===== src/rtl/l2_mem_pkg.sv =====
// Shared definitions for the L2 line <-> narrow word memory boundary.
// Provides the responder state encoding, line/word packing constants and a
// helper that extracts word k (bits [32k+31:32k]) from a 128-bit line.
package l2_mem_pkg;

  localparam int unsigned LINE_WORDS = 4;
  localparam int unsigned WORD_W     = 32;
  localparam int unsigned LINE_W     = LINE_WORDS * WORD_W;
  localparam int unsigned BEAT_W     = 2;

  typedef enum logic [1:0] {
    StIdle,
    StRBeat,
    StWBeat,
    StDone
  } l2_mem_state_e;

  // Word 'beat' of a line; the word address on the narrow port is {line, beat}.
  function automatic logic [WORD_W-1:0] line_word(input logic [LINE_W-1:0] line,
                                                   input logic [BEAT_W-1:0] beat);
    return line[WORD_W * beat +: WORD_W];
  endfunction

endpackage


===== src/rtl/l2_mem_responder.sv =====
// Memory-side responder for the L2 cache line port.
// Accepts one line read or write per request, serializes it into four word
// beats (order 0..3) on the narrow RAM port, then pulses mem_ready_o for one
// cycle. All outputs are registered.
//
// Ports:
//   clk_i, proc_reset_ni          clock, asynchronous active-low reset
//   mem_read_i, mem_write_i       level line requests, held until mem_ready_o
//   mem_addr_i, mem_wdata_i       line address / write line
//   mem_rdata_o, mem_ready_o      read line / one-cycle completion pulse
//   ram_req_o, ram_we_o           beat request / beat is a write
//   ram_addr_o, ram_wdata_o       word address {line, beat} / write word
//   ram_rdata_i, ram_ack_i        read word / beat complete
//   proto_err_o                   sticky: read and write both high at accept
module l2_mem_responder
  import l2_mem_pkg::*;
#(
  parameter int unsigned LINE_AW = 28
) (
  input  logic                 clk_i,
  input  logic                 proc_reset_ni,
  input  logic                 mem_read_i,
  input  logic                 mem_write_i,
  input  logic [LINE_AW-1:0]   mem_addr_i,
  input  logic [LINE_W-1:0]    mem_wdata_i,
  output logic [LINE_W-1:0]    mem_rdata_o,
  output logic                 mem_ready_o,
  output logic                 ram_req_o,
  output logic                 ram_we_o,
  output logic [LINE_AW+1:0]   ram_addr_o,
  output logic [WORD_W-1:0]    ram_wdata_o,
  input  logic [WORD_W-1:0]    ram_rdata_i,
  input  logic                 ram_ack_i,
  output logic                 proto_err_o
);

  l2_mem_state_e        state_q, state_d;
  logic [BEAT_W-1:0]    beat_q, beat_d;
  logic [LINE_AW-1:0]   line_q, line_d;
  logic [LINE_W-1:0]    wline_q, wline_d;
  logic [LINE_W-1:0]    rdata_q, rdata_d;
  logic                 ready_q, ready_d;
  logic                 req_q, req_d;
  logic                 we_q, we_d;
  logic [LINE_AW+1:0]   raddr_q, raddr_d;
  logic [WORD_W-1:0]    wdata_q, wdata_d;
  logic                 perr_q, perr_d;

  always_comb begin
    state_d = state_q;
    beat_d  = beat_q;
    line_d  = line_q;
    wline_d = wline_q;
    rdata_d = rdata_q;
    ready_d = 1'b0;
    req_d   = req_q;
    we_d    = we_q;
    raddr_d = raddr_q;
    wdata_d = wdata_q;
    perr_d  = perr_q;

    unique case (state_q)
      StIdle: begin
        // Write wins when both requests are high; that case is flagged.
        if (mem_write_i) begin
          state_d = StWBeat;
          beat_d  = '0;
          line_d  = mem_addr_i;
          wline_d = mem_wdata_i;
          req_d   = 1'b1;
          we_d    = 1'b1;
          raddr_d = {mem_addr_i, 2'd0};
          wdata_d = line_word(mem_wdata_i, 2'd0);
          if (mem_read_i) begin
            perr_d = 1'b1;
          end
        end else if (mem_read_i) begin
          state_d = StRBeat;
          beat_d  = '0;
          line_d  = mem_addr_i;
          req_d   = 1'b1;
          we_d    = 1'b0;
          raddr_d = {mem_addr_i, 2'd0};
        end
      end
      StRBeat, StWBeat: begin
        if (ram_ack_i) begin
          if (state_q == StRBeat) begin
            rdata_d[WORD_W * beat_q +: WORD_W] = ram_rdata_i;
          end
          if (beat_q == 2'd3) begin
            state_d = StDone;
            req_d   = 1'b0;
            we_d    = 1'b0;
            ready_d = 1'b1;
          end else begin
            // Address/data advance only on the edge that retires a beat.
            beat_d  = beat_q + 2'd1;
            raddr_d = {line_q, beat_d};
            wdata_d = line_word(wline_q, beat_d);
          end
        end
      end
      StDone: begin
        // Request still high here is the finished one; ignore it.
        state_d = StIdle;
        beat_d  = '0;
      end
      default: state_d = StIdle;
    endcase
  end

  always_ff @(posedge clk_i or negedge proc_reset_ni) begin
    if (!proc_reset_ni) begin
      state_q <= StIdle;
      beat_q  <= '0;
      line_q  <= '0;
      wline_q <= '0;
      rdata_q <= '0;
      ready_q <= 1'b0;
      req_q   <= 1'b0;
      we_q    <= 1'b0;
      raddr_q <= '0;
      wdata_q <= '0;
      perr_q  <= 1'b0;
    end else begin
      state_q <= state_d;
      beat_q  <= beat_d;
      line_q  <= line_d;
      wline_q <= wline_d;
      rdata_q <= rdata_d;
      ready_q <= ready_d;
      req_q   <= req_d;
      we_q    <= we_d;
      raddr_q <= raddr_d;
      wdata_q <= wdata_d;
      perr_q  <= perr_d;
    end
  end

  assign mem_rdata_o = rdata_q;
  assign mem_ready_o = ready_q;
  assign ram_req_o   = req_q;
  assign ram_we_o    = we_q;
  assign ram_addr_o  = raddr_q;
  assign ram_wdata_o = wdata_q;
  assign proto_err_o = perr_q;

endmodule


===== config.mk =====
export PLATFORM = asap7
export DESIGN_NAME = l2_mem_responder
export DESIGN_NICKNAME = d
export VERILOG_FILES = /design/src/rtl/l2_mem_pkg.sv /design/src/rtl/l2_mem_responder.sv
export SDC_FILE = /design/constraint.sdc
export NUM_CORES = 1
export LEC_CHECK = 0
export ABC_AREA = 0
export BUFFER_PORTS_ARGS = -buffer_cell BUFx3_ASAP7_75t_R
export CAP_MARGIN = 40
export CORE_MARGIN = 3
export CORE_UTILIZATION = 35
export CORNER = BC
export DETAILED_ROUTE_END_ITERATION = 16
export GPL_TIMING_DRIVEN = 1
export PLACE_DENSITY = 0.56
export SYNTH_ARGS = -nofsm -noshare
export SYNTH_HDL_FRONTEND = slang
export SYNTH_SLANG_ARGS = --single-unit

===== constraint.sdc =====
# times in ps, capacitances in fF
create_clock -name clk_i -period 320 [get_ports clk_i]
set_clock_uncertainty 15 [all_clocks]
set_input_delay 48 -clock clk_i [delete_from_list [all_inputs] [get_ports clk_i]]
set_output_delay 48 -clock clk_i [all_outputs]
set_load 10 [all_outputs]

# Yosys cells after proc, flatten, opt, wreduce, memory -nomap -nowiden
# Cells that the tools add are included.
totals:
  reg_bits: 354
  word_cells: 71
  in_bits: 193
op_classes:
  addsub: 2
  muxes: 33
  reduce_logical: 13
  eq_ne: 9
  shifts: 3
op_table:
  columns: ["op", "n"]
  rows:
  - ["$bwmux W128", 1]
  - ["$shift A32 B34 Y128 const A", 1]
  - ["$shiftx A128 B8 Y32", 1]
  - ["$shiftx A32 B34 Y128", 1]
  - ["$mux W30", 4]
  - ["$mux W32", 3]
  - ["$pmux W32 S2", 1]
  - ["$pmux W30 S2", 1]
  - ["$mux W28", 2]
  - ["$neg A7 Y34", 1]
  - ["$mux W2", 8]
  - ["$pmux W2 S3", 2]
  - ["$reduce_and A3 Y1", 4]
  - ["$reduce_and A4 Y1", 3]
  - ["$mux W1", 9]
  - ["$ne A2 B2 Y1 const B", 4]
  - ["$eq A2 B2 Y1 const B", 3]
  - ["$pmux W1 S2", 2]
  - ["$reduce_and A2 Y1", 2]
  - ["$reduce_bool A2 Y1", 2]
  - ["$ne A3 B3 Y1 const B", 1]
  - ["$add A2 B1 Y2 const B", 1]
  - ["$eq A2 B1 Y1 const B", 1]
  - ["$logic_not A2 Y1", 1]
  - ["$reduce_or A2 Y1", 1]

# Longest topological paths before layout
# Gate-level depths: netlist of the first run.
depth:
  ltp_word: 5
  mapped_depth: 8

# Worst setup path after synthesis of the first run
# Ideal clock, no wire load.
synth_path:
  kind: "register -> register"
  startpoint: "register state_q[1]"
  endpoint: "register raddr_q[10] (netlist: ram_addr_o[10])"
  setup_time_ps: 14.8
  slack_ps: 112.1
  path_stages_with_launch: 6
  t_required_ps: 290.2
  arrival_ps: 178.2
  n_path_buf: 2
  path_cell_list: "DFFASRHQNx1 BUFx2 OR3x1 AOI21x1 BUFx6f OA21x2"
synth_via:
  elab_chain_cells: 4
  word_cells_on_any_way: 10
  classes_between: "eq/ne: 5; mux: 1; reduce/logical: 4"
synth_lines:
  columns: ["item", "line_no", "source"]
  rows:
  - ["start: declaration", "l2_mem_responder.sv:37", "l2_mem_state_e state_q, state_d;"]
  - ["start signal: assignment", "l2_mem_responder.sv:115", "state_q <= StIdle;"]
  - ["start signal: assignment", "l2_mem_responder.sv:127", "state_q <= state_d;"]
  - ["$eq A2 B1 Y1 / $eq A2 B2 Y1 (equally long branches)", "l2_mem_responder.sv:62", "unique case (state_q)"]
  - ["$reduce_or A2 Y1", "l2_mem_responder.sv:62", null]
  - ["$ne A2 B2 Y1 (no source line) / $reduce_bool A2 Y1 (equally long branches)", null, null]
  - ["$reduce_and A4 Y1 (no source line)", null, null]
  - ["end signal: assignment", "l2_mem_responder.sv:135", "raddr_q <= raddr_d;"]
  - ["end: declaration", "l2_mem_responder.sv:45", "logic [LINE_AW+1:0] raddr_q, raddr_d;"]
# Parallel ways exist; a longest one is shown, timed or not.
# A chain may end at the register's enable or synchronous reset.

# Worst setup path in the final report of the first run
layout_path:
  startpoint: "register state_q[1]"
  endpoint: "register wline_q[104]"
layout_via:
  elab_chain_cells: 2
layout_lines:
  columns: ["item", "line_no", "source"]
  rows:
  - ["$logic_not A2 Y1", "l2_mem_responder.sv:62", null]
  - ["$reduce_and A2 Y1 (no source line)", null, null]
  - ["end signal: assignment", "l2_mem_responder.sv:130", "wline_q <= wline_d;"]
  - ["end: declaration", "l2_mem_responder.sv:40", "logic [LINE_W-1:0] wline_q, wline_d;"]
# Every way passes these cells.

==> flow_summary.yaml, run 1 <==
run_status:
  status: "finished, violations left"
  violations: "hold timing"
placed_design:
  routabilityCongestion: 0.547
  hpwl_mm: 5.04
  port_buffers: 386
detailed_routing:
  drc: 0
  drt-total-wl_mm: 7.20
  drt-wirelength-per-cell_microns: 2.26
  ant_nets: 0
  dr.pass1.iters: 4
  vias: 19900
  dr_wl_m4_microns: 958
  wl_m2_mm: 2.60
  viasPerCell: 6.24
  dr_wl_m3_mm: 3.30
  dr.first_iter.drc_count: 449
hold_path:
  hp-class: "in2reg"
  holdPathEnd: "ram_wdata_o[9]"
  hold_depth: 5
  min_from: "mem_wdata_i[9]"
final_layout:
  n_antenna_cell: 0
  layout_common_cells: "BUFx2 (629), BUFx3 (408), DFFASRHQNx1 (354), TIEHIx1 (354), AO21x1 (323)"
  final_common_cell: "BUFx2"
  layout-drive-gt1-share_pct: 43.8
  area_growth_syn_to_layout_pct: 42.7
  final_core_utilization_pct: 50.8
  nets: 3126
grt:
  grt_pass1_wl_mm: 10.5
  grt.total_usage_pct: 7.73
  grt_pass1_vias: 17700
  grt_start_max_net_pins: 72
  grt_overflow: 0
setup_path:
  rr_startpoint: "state_q[1]"
  critPathArrivalTime_ps: 335
  r2r_end: "wline_q[104]"
  cp_max_fo: 71
  worstSetupPathType: "reg2reg"
  worstRegToRegCells: 6
  r2r_slack_ps: 24
  cp_data_required_time_ps: 359
  cp-start-kind: "register"
  end_kind: "register"
synth:
  yosysWarnings: 1
  synth_cell_types: 30
  avgSynthCellArea_sq_um: 0.153
  yosys_most_used_dff: "DFFASRHQNx1"
  ys_seq_area_share_pct: 54.2
  syn_inst: 1620
  synthesis.area_sq_um: 248
  synth_seq_cells: 354
  async_flop_share_pct: 100
floorplanning:
  initial_core_util_pct: 35.6
  pin_count: 387
  die_w_microns: 32.6
  die_area_sq_um: 1060
  fp-row-count: 97
  coreArea_sq_um: 696
  die_h_microns: 32.6
clocking:
  cts_buffers: 21
  clk_latency_ps: 71
  root_buffer: "BUFx8"
  post-cts-setup-buffers: 0
  cts_buffer_depth: 3
  htree_levels: 1
  cts_resized: 0
  ctsHoldBuffers: 513
  clock_sinks: 354
  cts_tree: "built"
  clkTransAtPathRegs_ps: 20
sta:
  worst_slew_pin_slew_ps: 218
  fin_crit_ps: 296
  setup_violations: 0
  final.setup.tns_ps: 0
  timing.fmax_mhz: 3380
  slew_violations: 0
  fin_crit_sh_pct: 92.5
  relSlewSlack_pct: 32.0
  whs_ps: -0.103
  rsz0062_at_grt: "false"
  hold_violations: 1
pwr:
  power.leakage_nw: 181
  ir_drop_uv: 11400
  p_per_area_nw_per_um2: 32500
run:
  drv_cap: 0
## layout make-up
cell class              instances  area (sq um)
clock buffers                  27          7.42
fillers                      3561           342
well taps                     243          7.09
tie cells                     354          15.5
repair buffers               1056          85.0
flip-flops and latches        354           134
clock inverters                 9         0.919
multi-input cells             944          94.6
inverters                     202          8.85
## per-layer routing
layer | global-route usage, % | up-vias
M1 | - | 7524
M2 | 16.8 | 10900
M3 | 15.0 | 1210
M4 | 3.91 | 246
M5 | 2.16 | 2
M6 | 0 | 0
M7 | 0 | -
## kinds of logic after synthesis
kind of cell	count (synthesis)	share of synthesized area [%]
buf+inv	321	7.97
compound gates	520	22.8
simple gates	423	15.0
flops	354	54.2
other cells	1	0.0177
xor+xnor	1	0.0647
## through the flow
| step | setup WS (ps) | power, W | cell area (sq um) | cells | hold WS, ps |
|---|---|---|---|---|---|
| CTS | 57.9 | 0.0114 | 345 | 3072 | -29.3 |
| global route | 30.3 | 0.0118 | 354 | 3189 | -0.407 |
| floorplan | 112 | 0.00836 | 263 | 1973 | 16.1 |
| detailed placement | 61.0 | 0.00955 | 299 | 2523 | 23.7 |
| finish | 24.0 | 0.0115 | 354 | 3189 | -0.103 |
| global placement | 63.1 | 0.00952 | 299 | 2523 | 23.6 |
## worst max-delay path, stage by stage, from the launching register on
cell and delay [ps]:
DFFASRHQNx1 50, BUFx3 27, AND3x4 32, BUFx6f 28, NOR2x1 21, AO21x1 16, BUFx2 14
## cell usage after synthesis, drive strengths merged, types with 4 or more instances
cell type,n,area (sq um)
OA21,31,3.16
NAND2,32,2.80
BUF,119,10.9
OA211,33,3.85
INV,202,8.84
OR2,29,2.54
OAI22,32,4.67
NOR2,286,25.0
OAI21,33,3.85
DFFASRHQN,354,134
AO211,32,7.46
AO21,324,28.3
AO221,28,4.08
AND5,4,0.467
AND2,65,5.74
AND3,4,0.350
## flip-flops by register name, summed over array words and instances (netlist names)
name	count
mem_rdata_o	128
wline_q	128
ram_wdata_o	32
ram_addr_o	30
line_q	28
beat_q	2
state_q	2
mem_ready_o	1
proto_err_o	1
ram_req_o	1
ram_we_o	1
## worst max-delay path by stage
| stage | end | cells after the start | slack (ps) | startpoint |
|---|---|---|---|---|
| floorplan | ram_addr_o[10] | 5 | 112 | state_q[1] |
| global placement | ram_addr_o[6] | 6 | 63 | beat_q[0] |
| detailed placement | ram_addr_o[25] | 6 | 61 | beat_q[0] |
| CTS | mem_rdata_o[35] | 6 | 58 | state_q[0] |
| global route | ram_wdata_o[7] | 5 | 30 | beat_q[0] |
| finish | wline_q[104] | 6 | 24 | state_q[1] |
## power by group
group	switching (W)	internal [W]	leakage [nW]
clock	0.000627	0.000675	8.09
combinational	0.00364	0.00302	131
sequential	0.000593	0.00291	42.5
No activity file was read; power rests on OpenSTA's default activity.
==> run 2: changes to the inputs <==
--- a/config.mk
+++ b/config.mk
@@ -13,6 +13,7 @@
 export CORNER = BC
 export DETAILED_ROUTE_END_ITERATION = 16
 export GPL_TIMING_DRIVEN = 1
+export MAX_ROUTING_LAYER = M5
 export PLACE_DENSITY = 0.56
 export SYNTH_ARGS = -nofsm -noshare
 export SYNTH_HDL_FRONTEND = slang
==> run 2 against run 1 <==
Effect of this change:
- the flow now finishes without violations
- sequential share of layout area increased by 0.33 points
- worst hold slack improved by 2.9 ps
- global-route usage increased by 2.4 points
- clock power about the same
- critical path depth decreased by 1
- wire length about the same
- first-iteration DRC count increased by 13%
- via count decreased by 1.6%
==> flow_summary.yaml, run 2 (synthesis results as in run 1) <==
run_status:
  status: "complete, no violations"
pwr:
  power_w: 0.0114
  ir_drop_uv: 12300
  power.leakage_nw: 179
  p_per_area_nw_per_um2: 32600
detailed_routing:
  wl_m2_mm: 2.70
  drc: 0
  vias: 19600
  dr.pass1.iters: 4
  dr.max_layer_used: "M5"
  drt-total-wl_mm: 7.19
  dr_wl_m4_microns: 839
  drt-wirelength-per-cell_microns: 2.28
  ant_nets: 0
  dr.first_iter.drc_count: 508
  dr_wl_m3_mm: 3.37
  viasPerCell: 6.21
floorplanning:
  die_area_sq_um: 1060
  die_h_microns: 32.6
  initial_core_util_pct: 35.6
  pin_count: 387
  coreArea_sq_um: 696
  die_w_microns: 32.6
  fp-row-count: 97
final_layout:
  seq_area_sq_um: 134
  layout_common_cells: "BUFx2 (601), BUFx3 (405), DFFASRHQNx1 (354), TIEHIx1 (354), AO21x1 (323)"
  multiInputGateArea_sq_um: 94.6
  area_growth_syn_to_layout_pct: 41.5
  final_common_cell: "BUFx2"
  layout-drive-gt1-share_pct: 43.1
  nets: 3090
  n_antenna_cell: 0
  fillers: 3590
setup_path:
  rr_startpoint: "beat_q[0]"
  cp_max_fo: 64
  end_kind: "register"
  critPathArrivalTime_ps: 327
  startpoint: "beat_q[0]"
  r2r_slack_ps: 31
  worstRegToRegCells: 5
  cp_data_required_time_ps: 359
  r2r_end: "ram_wdata_o[8]"
  worstSetupPathType: "reg2reg"
  worstSetupEndpoint: "ram_wdata_o[8]"
  cp-start-kind: "register"
run:
  drv_cap: 0
placed_design:
  routabilityCongestion: 0.601
  pre_cts_ws_ps: 67.0
  port_buffers: 386
  hpwl_mm: 5.04
grt:
  grt_pass1_wl_mm: 10.6
  grt_overflow: 0
  grt.total_usage_pct: 10.2
  grt_start_max_net_pins: 74
  grt_pass1_vias: 17600
clocking:
  ctsHoldBuffers: 512
  cts_tree: "built"
  cts_buffers: 21
  cts_buffer_depth: 3
  clk_latency_ps: 72
  post-cts-setup-buffers: 0
  cts_resized: 0
  root_buffer: "BUFx8"
  clkTransAtPathRegs_ps: 14
  clock_sinks: 354
  htree_levels: 1
sta:
  setup_violations: 0
  rsz0062_at_grt: "false"
  fin_crit_sh_pct: 90.3
  timing.fmax_mhz: 3460
  hold_violations: 0
  slew_violations: 0
  fin_crit_ps: 289
  worst_slew_pin_slew_ps: 309
  timing.final.ws_setup_ps: 31.1
  final.setup.tns_ps: 0
  relSlewSlack_pct: 3.40
hold_path:
  hp-class: "in2reg"
## run 2: changes by cell type in the layout (fill, tap and decap cells not counted), sizes merged
cell and change:
BUF -31, INV -4
## run 2: metrics by stage
stage	std cells	util [%]	hold slack, ps	instance area (sq um)
detailed placement	2521	42.9	23.6	299
global route	3154	50.4	-0.240	350
floorplan	1973	-	16.1	263
CTS	3070	49.5	-26.7	344
global placement	2520	42.9	23.6	298
finish	3154	50.4	2.80	350
## run 2: metal layers
metal | global-route usage (%) | vias up
M7 | - | -
M6 | - | 0
M5 | 1.82 | 0
M4 | 3.04 | 224
M3 | 15.5 | 1133
M2 | 17.7 | 10800
M1 | - | 7453
## run 2: cell type report
cell class | instances | share of cell area, %
Tie cell | 354 | 4.42
Multi-Input combinational cell | 944 | 27.0
Inverter | 202 | 2.53
Sequential cell | 354 | 38.3
Timing Repair Buffer | 1020 | 23.4
Clock inverter | 5 | 0.116
Clock buffer | 32 | 2.22
Tap cell | 243 | 2.02
## run 2: worst min-delay path by stage
stage,from,endpoint,slack (ps),depth (start not counted)
after global routing,ram_rdata_i[14],mem_rdata_o[46],-0.2,4
after floorplan,proc_reset_ni,beat_q[0],16,0
final,mem_wdata_i[18],wline_q[18],3,4
after global placement,ram_wdata_o[11],ram_wdata_o[11],24,1
after detailed placement,ram_wdata_o[10],ram_wdata_o[10],24,1
after CTS,mem_wdata_i[17],wline_q[17],-27,2
## run 2: critical path, stage by stage (launching register included)
cell and delay (ps):
DFFASRHQNx1 48, INVx2 14, BUFx6f 19, AO21x1 45, OA211x2 24, OAI22x1 11
## run 2: power breakdown
part           internal [W]  switching [W]
logic               0.00298        0.00365
clock network      0.000681       0.000604
registers           0.00291       0.000588
==> run 3: changes to the inputs <==
--- a/config.mk
+++ b/config.mk
@@ -9,12 +9,12 @@
 export BUFFER_PORTS_ARGS = -buffer_cell BUFx3_ASAP7_75t_R
 export CAP_MARGIN = 40
 export CORE_MARGIN = 3
-export CORE_UTILIZATION = 35
+export CORE_UTILIZATION = 40
 export CORNER = BC
 export DETAILED_ROUTE_END_ITERATION = 16
 export GPL_TIMING_DRIVEN = 1
 export MAX_ROUTING_LAYER = M5
-export PLACE_DENSITY = 0.56
+export PLACE_DENSITY = 0.62
 export SYNTH_ARGS = -nofsm -noshare
 export SYNTH_HDL_FRONTEND = slang
 export SYNTH_SLANG_ARGS = --single-unit
==> run 3 against run 2 <==
Effect of this change:
- sequential power barely moved
- setup slack got worse by 11 ps
- register-to-register slack got worse by 11 ps
- worst hold slack improved by 0.61 ps
- via count rose by 0.83%
- core utilization rose by 6.9 points
- critical path type unchanged
- final area fell by 0.34%
- highest routed layer unchanged
- die area fell by 10%
- power barely moved
- combinational power barely moved
==> flow_summary.yaml, run 3 (synthesis results as in run 1) <==
clocking:
  cts_buffers: 20
  htree_levels: 1
  cts_tree: "built"
  clock_sinks: 354
  root_buffer: "BUFx8"
  clkTransAtPathRegs_ps: 14
  cts_buffer_depth: 3
  clk_latency_ps: 73
final_layout:
  n_antenna_cell: 0
  final_common_cell: "BUFx2"
  seq_area_sq_um: 134
  layout-drive-gt1-share_pct: 43.3
  multiInputGateArea_sq_um: 94.6
  fillers: 3075
  layout_common_cells: "BUFx2 (608), BUFx3 (403), DFFASRHQNx1 (354), TIEHIx1 (354), AO21x1 (323)"
  area_growth_syn_to_layout_pct: 41.0
  nets: 3099
pwr:
  ir_drop_uv: 7620
  switching_share_pct: 42.5
  clkPwrFrac_pct: 11.1
  share_seq_of_total_power_pct: 30.8
  comb_power_share_pct: 58.0
  internal-power_w: 0.00656
  p_switching_w: 0.00485
  power.leakage_nw: 179
  p_per_area_nw_per_um2: 32700
grt:
  grt.total_usage_pct: 11.2
  grt_start_max_net_pins: 86
  grt_overflow: 0
  grt_pass1_vias: 17800
  grt_pass1_wl_mm: 10.6
detailed_routing:
  wl_m2_mm: 2.64
  dr.pass1.iters: 4
  drt-wirelength-per-cell_microns: 2.33
  drt-total-wl_mm: 7.22
  dr.first_iter.drc_count: 489
  drc: 0
  dr_wl_m3_mm: 3.45
  vias: 19700
  dr_wl_m4_microns: 826
  viasPerCell: 6.37
  ant_nets: 0
setup_path:
  cp-start-kind: "register"
  cp_data_required_time_ps: 359
  cp_cell_sequence: "XOR2x2 -> BUFx6f -> OA211x2 -> OAI22x1"
  critPathBufInv: 1
  end_kind: "register"
  critPathArrivalTime_ps: 338
  path_delay_family: "compound AO/OA/AOI/OAI gates"
  slowest_delay_ps: 72
  cp_max_fo: 64
  critPathSlowestCell: "OA211x2"
  worstSetupPathType: "reg2reg"
sta:
  timing.fmax_mhz: 3340
  final.setup.tns_ps: 0
  rsz0062_at_grt: "false"
  setup_violations: 0
  hold_violations: 0
  fin_crit_ps: 299
  worst_slew_pin_slew_ps: 189
  timing.final.ws_setup_ps: 20.6
  fin_crit_sh_pct: 93.6
  slew_violations: 0
  relSlewSlack_pct: 41.0
hold_path:
  hp-class: "in2async"
floorplanning:
  coreArea_sq_um: 610
  fp-row-count: 91
  die_w_microns: 30.9
  die_h_microns: 30.9
  pin_count: 387
  initial_core_util_pct: 40.6
  die_area_sq_um: 954
placed_design:
  port_buffers: 386
  pre_cts_ws_ps: 56.8
  routabilityCongestion: 0.629
  hpwl_mm: 4.97
run_status:
  status: "complete, no violations"
run:
  drv_cap: 0
-- run 3: cell count changes in the layout (fill, tap and decap cells not counted), sizes merged --
cell / delta
BUF: +7
INV: -1
-- run 3: final cells by class --
type	instances	share of cell area [%]
Tie cell	354	4.43
Inverter	202	2.53
Timing Repair Buffer	1030	23.7
Sequential cell	354	38.4
Clock buffer	29	2.20
Tap cell	182	1.52
Multi-Input combinational cell	944	27.1
Clock inverter	4	0.100
-- run 3: worst paths after layout --
check / cells past startpoint / slack (ps) / from / endpoint
max: 4 / 21 / state_q[1] / ram_wdata_o[7]
min: 4 / 3 / proc_reset_ni / line_q[14]
max reg2reg: 4 / 21 / state_q[1] / ram_wdata_o[7]
min reg2reg: 1 / 24 / ram_wdata_o[31] / ram_wdata_o[31]
max in group asynchronous: 6 / 207 / proc_reset_ni / mem_rdata_o[115]
min in group clk_i: 5 / 4 / mem_wdata_i[31] / ram_wdata_o[31]
-- run 3: metal layers --
| layer | share of wire (%) | vias to the layer above | global-route usage, % |
|---|---|---|---|
| M1 | - | 7468 | - |
| M2 | 37 | 10800 | 19.2 |
| M3 | 48 | 1207 | 17.4 |
| M4 | 11 | 244 | 3.25 |
| M5 | 4.2 | 0 | 2.08 |
| M6 | 0 | 0 | - |
| M7 | 0 | - | - |
-- run 3: repair_timing --
action | in CTS | in global routing
hold buffers | 500 | 106
endpoints found under the hold margin | 397 | 85
setup buffers | 0 | 0
gates resized for setup | 0 | 0
-- run 3: power by group through the flow --
stage	Sequential (W)	Combinational, W	Clock [W]
after floorplan	0.00347	0.00489	0
after global routing	0.00356	0.00686	0.00133
after global placement	0.00355	0.00595	0
final	0.00352	0.00662	0.00127
after detailed placement	0.00355	0.00598	0
after CTS	0.00352	0.00652	0.00129
-- run 3: through the flow --
step	std cells	utilization, %	hold WS, ps	total power [W]	cell area (sq um)
global route	3099	57.2	0.201	0.0118	349
detailed placement	2458	48.6	23.7	0.00953	296
global placement	2458	48.6	23.6	0.00949	296
finish	3099	57.2	3.41	0.0114	349
CTS	2991	55.9	-26.8	0.0113	341
floorplan	1973	-	16.1	0.00836	263
-- run 3: worst register-to-register path, stage by stage, from the launching register on --
cell         delay [ps]
DFFASRHQNx1          66
XOR2x2               39
BUFx6f               21
OA211x2             130
OAI22x1              12
